<file path="src/rtl/pipe_skid_reg.sv">
// rtl/pipe_skid_reg.sv - two-entry skid pipeline register with flush and drop counter
//
// Purpose:
//   Breaks the ready path between an upstream and a downstream valid/ready
//   interface while keeping full throughput. A main entry drives the output.
//   A skid entry catches the beat that was accepted while the main entry was
//   stalled. Flush discards everything held or offered in that cycle. It also
//   reports the discard as a registered pulse and counts the dropped beats.
//
// Ports:
//   clk        in   rising-edge clock
//   reset      in   asynchronous active-high reset
//   in_valid   in   upstream beat present
//   in_data    in   upstream payload [DATA_W]
//   in_ready   out  stage accepts a beat this cycle
//   out_valid  out  registered beat present downstream
//   out_data   out  registered payload [DATA_W]
//   out_ready  in   downstream consumes the beat this cycle
//   flush      in   discard held and incoming beats
//   flush_out  out  one-cycle pulse after each flushed edge
//   occupancy  out  beats held (0..2)
//   drop_cnt   out  saturating count of beats discarded by flush [CNT_W]

module pipe_skid_reg #(
  parameter int DATA_W        = 32,
  parameter bit ZERO_ON_FLUSH = 1'b1,
  parameter int CNT_W         = 8
) (
  input  logic              clk,
  input  logic              reset,
  input  logic              in_valid,
  input  logic [DATA_W-1:0] in_data,
  output logic              in_ready,
  output logic              out_valid,
  output logic [DATA_W-1:0] out_data,
  input  logic              out_ready,
  input  logic              flush,
  output logic              flush_out,
  output logic [1:0]        occupancy,
  output logic [CNT_W-1:0]  drop_cnt
);

  // Two extra bits let the sum hold the saturated maximum plus 3 dropped beats.
  localparam int            SUM_W   = CNT_W + 2;
  localparam logic [SUM_W-1:0] CNT_MAX = SUM_W'({CNT_W{1'b1}});

  logic              main_valid_q, main_valid_d;
  logic [DATA_W-1:0] main_data_q,  main_data_d;
  logic              skid_valid_q, skid_valid_d;
  logic [DATA_W-1:0] skid_data_q,  skid_data_d;
  logic              flush_out_q,  flush_out_d;
  logic [CNT_W-1:0]  drop_cnt_q,   drop_cnt_d;

  logic              xfer_in;
  logic              xfer_out;
  logic [1:0]        drop_add;
  logic [SUM_W-1:0]  drop_sum;

  // Ready depends only on registered skid state. Flush is the one combinational gate.
  assign in_ready  = !skid_valid_q && !flush;
  assign xfer_in   = in_valid && in_ready;
  assign xfer_out  = main_valid_q && out_ready;

  assign out_valid = main_valid_q;
  assign out_data  = main_data_q;
  assign flush_out = flush_out_q;
  assign drop_cnt  = drop_cnt_q;
  assign occupancy = {1'b0, main_valid_q} + {1'b0, skid_valid_q};

  // A beat offered during flush counts as dropped even though in_ready is 0.
  assign drop_add = {1'b0, main_valid_q} + {1'b0, skid_valid_q} + {1'b0, in_valid};
  assign drop_sum = SUM_W'(drop_cnt_q) + SUM_W'(drop_add);

  always_comb begin
    main_valid_d = main_valid_q;
    main_data_d  = main_data_q;
    skid_valid_d = skid_valid_q;
    skid_data_d  = skid_data_q;
    flush_out_d  = flush;
    drop_cnt_d   = drop_cnt_q;

    if (flush) begin
      main_valid_d = 1'b0;
      skid_valid_d = 1'b0;
      if (ZERO_ON_FLUSH) begin
        main_data_d = '0;
        skid_data_d = '0;
      end
      if (drop_sum > CNT_MAX) begin
        drop_cnt_d = CNT_MAX[CNT_W-1:0];
      end else begin
        drop_cnt_d = drop_sum[CNT_W-1:0];
      end
    end else if (!main_valid_q || xfer_out) begin
      // Main is free this edge. The older skid beat goes first to keep order.
      if (skid_valid_q) begin
        main_valid_d = 1'b1;
        main_data_d  = skid_data_q;
        skid_valid_d = 1'b0;
      end else if (xfer_in) begin
        main_valid_d = 1'b1;
        main_data_d  = in_data;
      end else begin
        main_valid_d = 1'b0;
      end
    end else if (xfer_in) begin
      // Main is stalled. Park the accepted beat in the skid entry.
      skid_valid_d = 1'b1;
      skid_data_d  = in_data;
    end
  end

  always_ff @(posedge clk or posedge reset) begin
    if (reset) begin
      main_valid_q <= 1'b0;
      main_data_q  <= '0;
      skid_valid_q <= 1'b0;
      skid_data_q  <= '0;
      flush_out_q  <= 1'b0;
      drop_cnt_q   <= '0;
    end else begin
      main_valid_q <= main_valid_d;
      main_data_q  <= main_data_d;
      skid_valid_q <= skid_valid_d;
      skid_data_q  <= skid_data_d;
      flush_out_q  <= flush_out_d;
      drop_cnt_q   <= drop_cnt_d;
    end
  end

endmodule

</file>
<file path="config.mk">
export PLATFORM = asap7
export DESIGN_NAME = pipe_skid_reg
export DESIGN_NICKNAME = d
export VERILOG_FILES = /design/src/rtl/pipe_skid_reg.sv
export SDC_FILE = /design/constraint.sdc
export NUM_CORES = 1
export LEC_CHECK = 0
export ABC_CLOCK_PERIOD_IN_PS = 470
export BUFFER_PORTS_ARGS = -buffer_cell BUFx2_ASAP7_75t_R
export CAP_MARGIN = 40
export CORE_MARGIN = 1
export CORE_UTILIZATION = 52
export CORNER = WC
export CTS_BUF_LIST = BUFx4_ASAP7_75t_R
export DETAILED_ROUTE_END_ITERATION = 16
export PLACE_DENSITY_LB_ADDON = 0.1
export SLEW_MARGIN = 20
export SYNTH_ARGS = -nofsm -noshare
export SYNTH_HDL_FRONTEND = slang
export SYNTH_SLANG_ARGS = --single-unit
</file>
<file path="constraint.sdc">
# times in ps, capacitances in fF
create_clock -name clk -period 470 [get_ports clk]
set_input_delay 23.5 -clock clk [delete_from_list [all_inputs] [get_ports clk]]
set_output_delay 23.5 -clock clk [all_outputs]
set_load 1 [all_outputs]
</file>
==> results.md, run 1 <==
- Data on the critical path is required at its endpoint by 447 ps.
- The total core area is 108 sq um.
- The post-synthesis compound-gate area fraction is 0.205.
- The number of antenna diodes in the final layout is 0.
- STA classifies the critical path startpoint as a flop.
- The sum of negative setup slack is 0 ps.
- The total count of hold-check failures in the final report is 0.
- For this design the static power due to leakage is 0.603 uW.
- For this run, the share of the core covered by cells in the final layout is 0.631.
- The first-pass iteration count of the detailed router is 3.
- Setup repair after global routing could not meet its margin everywhere.
- The worst pin sits at a relative slew slack of 0.258.
- At the pin with the least slew margin, the transition time is 237 ps.
- Routability-driven placement finished with a final weighted congestion of 0.499.
- The final setup slack of the worst path is 10.1 ps.
- Of the post-synthesis cell area, the dominant cell type holds 0.490.
- The clock buffer count from CTS is 9.
- The floorplan die area is 158 sq um.
- Of the total synthesized cell area, the portion taken by full adders, half adders and majority gates is 0.00704.
- After detailed placement, the total cell area comes to 61.5 sq um.
- The setup slack after placement is -2.95 ps.
- The number of nets at the end of the flow is 603.
- The total overflow left after global routing is 0.
- Dividing the final minimum period by the clock period gives 0.979.
- The share of post-route cells with drive strength above 1 is 0.390.
- For this run, the number of Yosys warnings is 1.
- The count of input and output buffers is 81.
- For this configuration, the core starts out at a cell density of 0.537.
- The share of power burned in the clock network is 0.286.
- The share of total power dissipated in combinational logic is 0.298.
- The number of cells produced by synthesis is 416.
- The insertion delay to the later sink of the worst-skew pair is 89 ps.
- The number of levels the H-tree was split into is 3.
- The largest single stage delay on the critical path is 101 ps.
- The final setup skew is 5.40 ps.
- Across every metal layer, demand over resource in global routing totals 0.0903.
- STA classifies the critical path endpoint as a primary output.
- Dividing the detail-routed via count by the number of cells gives 6.56.
- The data arrival at the endpoint of the critical path is 436 ps.
- Clock tree synthesis selected as its root buffer the cell BUFx4_ASAP7_75t_R.
- The CTS sink count is 75.
- The time the worst path needs with I/O delays and setup is 460 ps.
- The slowest stage cell on the critical path is DFFASRHQNx1_ASAP7_75t_R.
- After synthesis, the cell types taking the most area are DFFASRHQNx1_ASAP7_75t_R (49%), AO32x1_ASAP7_75t_R (13%), BUFx3_ASAP7_75t_R (10%), INVx1_ASAP7_75t_R (5.8%), AND2x2_ASAP7_75t_R (5.4%).
- The type of the most critical hold path is in -> reg.
- The via count of the first global-routing pass came to 3978.
- For this run, the register share of the synthesized area comes to 0.490.
- The internal power contribution is 204 uW.
- The largest net degree at the start of global routing is 51.
- The count of different cell masters after synthesis is 30.
- The cell type with the highest aggregate area in the netlist is DFFASRHQNx1_ASAP7_75t_R.
- Walking the worst path, the cells encountered are BUFx4, AND2x4, BUFx2.
- The post-route antenna net violation count is 0.
- The post-synthesis simple-gate area fraction is 0.0814.
- Row generation in the floorplan step produced 38 rows.
- The final setup violation count is 0.
- The longest clock path from root to sink contains 2 buffers.
- The maximum clock rate is 2170 MHz.
- TritonCTS built the clock tree.
- Summed over all nets, the switching power comes to 105 uW.
- Synthesis inferred 75 register bits.
- The post-route cell area is 68.2 sq um.
- Dividing the detail-routed wire length by the instance count gives 1.80 microns.
- The cell area that synthesis handed to floorplanning was 58.0 sq um.
- Of the total power, the share spent switching nets is 0.340.
- The path type of the worst setup path is reg -> out.
- The ratio of total power to cell area is 4550 nW/um^2.
- For this design the top-level I/O count stands at 82.
- After clock tree synthesis, the clock-pin slew on the worst setup and hold paths is 33 ps.
- The main combinational cell family by area after synthesis is buffers and inverters.
- The detailed router's first-iteration violation count is 115.
- Across the VDD grid, the largest voltage drop is 0.00172 V.
- The post-detailed-placement half-perimeter wirelength is 711 microns.
- The flow ran to the end, and the final reports show no timing, DRC or antenna violations.
- Of the total power, registers draw 0.416.
- The post-detailed-route DRC marker count is 0.
- The floorplan step set the die width to 12.6 microns.
- The number of max-capacitance violations reported is 0.
- The cell with the most instances after synthesis is INVx1_ASAP7_75t_R.
- The area share of xor/xnor cells in the synthesized design is 0.00829.
- The global-route wire length before repair is 1880 microns.
- The routed design has 1160 microns of wire.
- The y dimension of the die is 12.6 microns.
- The number of max-slew violations in the final report is 0.
- Among all flip-flop cells after synthesis, the most frequent one is DFFASRHQNx1_ASAP7_75t_R.
- The area growth from synthesis to layout is 17.5%.
- The total via count after detailed routing is 4228.
- A synthesized cell averages 0.139 sq um.
- After synthesis, the most frequently instantiated cells are INVx1_ASAP7_75t_R (77), DFFASRHQNx1_ASAP7_75t_R (75), BUFx3_ASAP7_75t_R (67), AO32x1_ASAP7_75t_R (65), AND2x2_ASAP7_75t_R (36).
- In the synthesized netlist the async set-or-reset flop fraction comes to 1.00.
- The largest driver fanout on the critical path is 38.
==> through the flow <==
step	hold slack, ps	std cells	total power, uW
finish	12.4	645	310
global route	6.38	645	321
CTS	10.7	644	311
detailed placement	53.7	559	216
global placement	52.9	559	215
floorplan	4.64	490	202
==> final cells by class <==
class,count,area [sq um]
Tap cell,76,2.22
Inverter,80,3.72
Fill cell,588,39.9
Multi-Input combinational cell,168,17.6
Clock inverter,3,0.190
Sequential cell,75,28.4
Tie cell,75,3.28
Clock buffer,13,1.33
Timing Repair Buffer,155,11.4
==> layer usage <==
metal / track usage / wire length, microns / vias to the layer above
M1: - / - / 1553
M6: 0 / 0 / 0
M3: 0.178 / 563 / 287
M2: 0.207 / 434 / 2335
M5: 0.0356 / 47 / 0
M7: 0 / 0 / -
M4: 0.0247 / 118 / 53
==> placed cells by master, fill, tap and decap left out, drive strengths merged <==
cell type / n
NOR2: 5
OA211: 2
XNOR2: 2
AO221: 1
DFFASRHQN: 75
BUF: 168
OR3: 4
TIEHI: 75
OR5: 1
AOI21: 2
XOR2: 1
AND2: 36
AO21: 36
AND5: 2
INV: 83
FA: 2
OAI21: 1
NAND2: 3
AO32: 65
OA21: 2
OA31: 1
OR2: 2
==> registers in the layout (all words and copies together) (netlist names) <==
register      flops
skid_data_q      32
drop_cnt          8
out_data         32
out_valid         1
flush_out         1
skid_valid_q      1
==> path summary, 6_finish.rpt <==
check	start	endpoint	slack (ps)	cells past startpoint
setup reg to reg	out_valid	drop_cnt[3]	11	6
hold reg to reg	skid_data_q[24]	skid_data_q[24]	99	2
setup / recovery	skid_valid_q	in_ready	10	3
hold / removal	flush	flush_out	12	3
min in group asynchronous	reset	out_data[12]	14	3
max in group asynchronous	reset	out_data[29]	305	4
==> cells by family (layout without fill, tap and decap cells) <==
group / Yosys count / in the layout
buffers and inverters: 172 / 251
AND/OR/NAND/NOR: 53 / 53
other: 1 / 75
adder cells (fa/ha/maj): 2 / 2
AO/OA/AOI/OAI: 110 / 110
XOR/XNOR: 3 / 3
flip-flops: 75 / 75
==> power by group through the flow <==
stage	Clock, uW	Sequential (uW)	Combinational [uW]
2_1_floorplan	0	130	71.5
3_3_place_gp	0	131	83.9
3_5_place_dp	0	131	85.0
4_1_cts	89.3	129	92.4
5_1_grt	93.9	130	97.7
6_report	88.6	129	92.5
==> critical path, delay by kind of cell, from the launching register on <==
family                 cells  cell delay (ps)
DFF                        1              101
and+or+nand+nor            1               86
buffers and inverters      2              134
==> repair_timing <==
item / CTS / global route
setup endpoints to repair: 1 / 8
hold buffers: 69 / 0
resized for setup: 1 / 1
setup buffers: 0 / 1
endpoints found under the hold margin: 84 / 0
pin swaps: 0 / 1
Note: power is estimated with default switching activity, not from simulation.
==> inputs of run 2 (changes only) <==
--- a/config.mk
+++ b/config.mk
@@ -6,14 +6,15 @@
 export NUM_CORES = 1
 export LEC_CHECK = 0
 export ABC_CLOCK_PERIOD_IN_PS = 470
-export BUFFER_PORTS_ARGS = -buffer_cell BUFx2_ASAP7_75t_R
 export CAP_MARGIN = 40
 export CORE_MARGIN = 1
-export CORE_UTILIZATION = 52
+export CORE_UTILIZATION = 59
 export CORNER = WC
 export CTS_BUF_LIST = BUFx4_ASAP7_75t_R
 export DETAILED_ROUTE_END_ITERATION = 16
+export DONT_BUFFER_PORTS = 1
 export PLACE_DENSITY_LB_ADDON = 0.1
+export REMOVE_ABC_BUFFERS = 1
 export SLEW_MARGIN = 20
 export SYNTH_ARGS = -nofsm -noshare
 export SYNTH_HDL_FRONTEND = slang
==> results.md, run 2 (synthesis results as in run 1) <==
- The CTS tree is built.
- The post-detailed-route DRC marker count is 0 (unchanged).
- The relative contribution of sequential cells to total power is 0.439 (+0.023).
- The global-route wire length before repair is 1810 microns (-3.9%).
- The total via count after detailed routing is 4090 (-3.3%).
- The worst hold path endpoint is skid_data_q[16].
- The worst max-slew margin expressed relative to the limit was 0.451 (+0.192).
- The y dimension of the die is 11.9 microns (-5.1%).
- The relative area change from synthesis to final layout is 13.2%.
- The largest net degree at the start of global routing was 46 (-9.8%).
- The launching element type of the critical path is a flop.
- The number of fill cells is 519 (-12%).
- The post-detailed-placement half-perimeter wirelength is 671 microns (-5.7%).
- The first-pass iteration count of the detailed router is 5 (+2).
- The post-route cell area is 65.7 sq um (-3.7%).
- The startpoint identified for the worst hold timing path is in_data[16].
- The floorplan die area came to 142 sq um (-10%).
- The largest vdd supply drop came to 0.00150 V (-13%).
- The data arrival at the endpoint of the critical path came to 528 ps (+91 ps).
- The library cell used most frequently in the layout, excluding fill and tap cells, is BUFx2_ASAP7_75t_R.
- The clock buffer count from CTS is 9 (unchanged).
- The time the worst path needs with I/O delays and setup was 465 ps (+4.68 ps).
- The detailed router's first-iteration violation count is 154 (+34%).
- The via count of the first global-routing pass was 3909 (-1.7%).
- The total core area is 96.1 sq um (-11%).
- The number of max-slew violations in the final report is 0 (unchanged).
- The instance area at placement is 55.9 sq um (-9.0%).
- STA classifies the critical path endpoint as a flop.
- The antenna diode count is 0 (unchanged).
- In the layout the commonest cells are BUFx2_ASAP7_75t_R (114), INVx1_ASAP7_75t_R (76), DFFASRHQNx1_ASAP7_75t_R (75), TIEHIx1_ASAP7_75t_R (75), AO32x1_ASAP7_75t_R (65).
- The worst endpoint required time is 533 ps (+86 ps).
- The placement row count is 36 (-5.3%).
- The share of power burned in the clock network is 0.287 (about the same).
- The final clock period utilization by the worst path came to 0.989 (+0.00997).
- The total count of hold-check failures in the final report is 0 (unchanged).
- The startpoint identified for the worst register-to-register timing path is out_valid.
- The share of post-route cells with drive strength above 1 is 0.351 (-0.0393).
- The type of the most critical hold path is in -> reg.
- The maximum buffer depth of the clock tree is 2 (unchanged).
- The total overflow reported by the global router is 0 (unchanged).
- The final instance count without filler cells is 605 (-6.2%).
- The flow ran to the end, and the final reports show no timing, DRC or antenna violations.
- The cell count of the worst hold path is 4 (+1).
- The register-to-register setup slack is 5 ps (-5 ps).
- Setup repair after global routing could not meet its margin everywhere.
- The I/O pin count was 82 (unchanged).
- The final wirelength is 1130 microns (-2.8%).
- The post-layout utilization of the core was 0.684 (+0.0528).
- The worst register-to-register path ends at drop_cnt[3].
- The total leakage power was 0.585 uW (-3.0%).
- The internal power contribution is 188 uW (-8.0%).
- The path type of the worst setup path is reg -> reg.
- The clock slew seen by the registers of the worst setup and hold paths was 38 ps (+5 ps).
- The via density per instance is 6.76 (+3.1%).
- The insertion delay to the later sink of the worst-skew pair is 90 ps (about the same).
- The weighted congestion at the end of routability-driven global placement came to 0.521 (+4.4%).
- The largest driver fanout on the critical path is 5 (-87%).
- The area used by sequential logic in the layout came to 28.4 sq um (unchanged).
- The aggregate global-route resource usage is 0.101 (+0.0103).
- The tree is rooted in a BUFx4_ASAP7_75t_R.
- The part of the total power dissipated in combinational logic is 0.274 (-0.024).
- The switching power total was 105 uW (-0.28%).
- The number of nets at the end of the flow was 568 (-5.8%).
- The overall power after layout was 293 uW (-5.4%).
- The cell depth of the worst flop-to-flop path was 7 (+1).
- The width of the chip is 11.9 microns (-5.1%).
- The number of levels the H-tree was split into is 3 (unchanged).
- The final routed wire length divided by cell count was 1.87 microns (+3.6%).
- The maximum clock rate is 2150 MHz (-1.0%).
- The post-route antenna net violation count came to 0 (unchanged).
- The transition time at the pin with the least slew margin came to 176 ps (-61.5 ps).
- The count of input and output buffers is 0 (-100%).
- The ratio of total power to cell area is 4460 nW/um^2 (-1.8%).
- The effective utilization at floorplan is 0.604 (+0.0670).
- The CTS sink count is 75 (unchanged).
- The final setup violation count is 0 (unchanged).
- The switching share of total power was 0.358 (+0.0184).
- The total instance count after detailed placement is 479 (-14%).
- The number of max-capacitance violations reported came to 0 (unchanged).
- The area of the multi-input gates is 17.7 sq um (+0.66%).
- The final setup skew is 4.98 ps (-0.426 ps).
-- run 2: worst max-delay path by stage --
stage,cells after the start,end,startpoint
2_1_floorplan,5,drop_cnt[1],skid_valid_q
3_3_place_gp,5,drop_cnt[1],out_valid
3_5_place_dp,5,drop_cnt[1],out_valid
4_1_cts,5,drop_cnt[1],out_valid
5_1_grt,7,drop_cnt[3],out_valid
6_report,7,drop_cnt[3],out_valid
-- run 2: repair_timing --
item | 4_1_cts | 5_1_grt
setup endpoints to repair | 1 | 6
endpoints found under the hold margin | 120 | 6
pin swaps | 1 | 2
hold buffers | 101 | 6
setup buffers | 0 | 4
-- run 2: metal layers --
layer	vias up	GRT usage	wire length, microns
M7	-	0	0
M6	0	0	0
M5	0	0.0291	51
M4	67	0.0405	150
M3	333	0.221	581
M2	2208	0.200	349
M1	1482	-	-
-- run 2: power by group through the flow --
stage               logic, uW  clock network (uW)  registers (uW)
detailed placement       67.1                   0             131
CTS                      77.8                84.6             129
global placement         66.2                   0             131
global route             85.3                89.6             130
floorplan                57.3                   0             130
finish                   80.4                84.0             129
-- run 2: cell type report --
type | instances | share of cell area
tie | 75 | 0.0500
multi-input combinational | 168 | 0.269
tap | 72 | 0.0320
clock buffer | 10 | 0.0155
clock inverter | 5 | 0.00555
sequential | 75 | 0.433
inverter | 80 | 0.0566
timing repair buffer | 120 | 0.138
-- run 2: stage by stage --
step / worst slack, ps / hold WS (ps) / setup TNS [ps]
after detailed placement: 1.36 / 5.87 / 0
after global routing: -7.16 / 9.62 / -10.9
after CTS: 2.64 / -12.4 / 0
final: 5.38 / 12.8 / 0
after floorplan: -166 / 4.64 / -1955
after global placement: 4.62 / 5.79 / 0
-- run 2: critical path: stages (launching register included) --
cell and delay (ps):
DFFASRHQNx1_ASAP7_75t_R 110, FAx1_ASAP7_75t_R 90, NAND2x1_ASAP7_75t_R 32, FAx1_ASAP7_75t_R 61
NAND2x1_ASAP7_75t_R 44, BUFx2_ASAP7_75t_R 42, OAI21x1_ASAP7_75t_R 16, AO32x1_ASAP7_75t_R 42
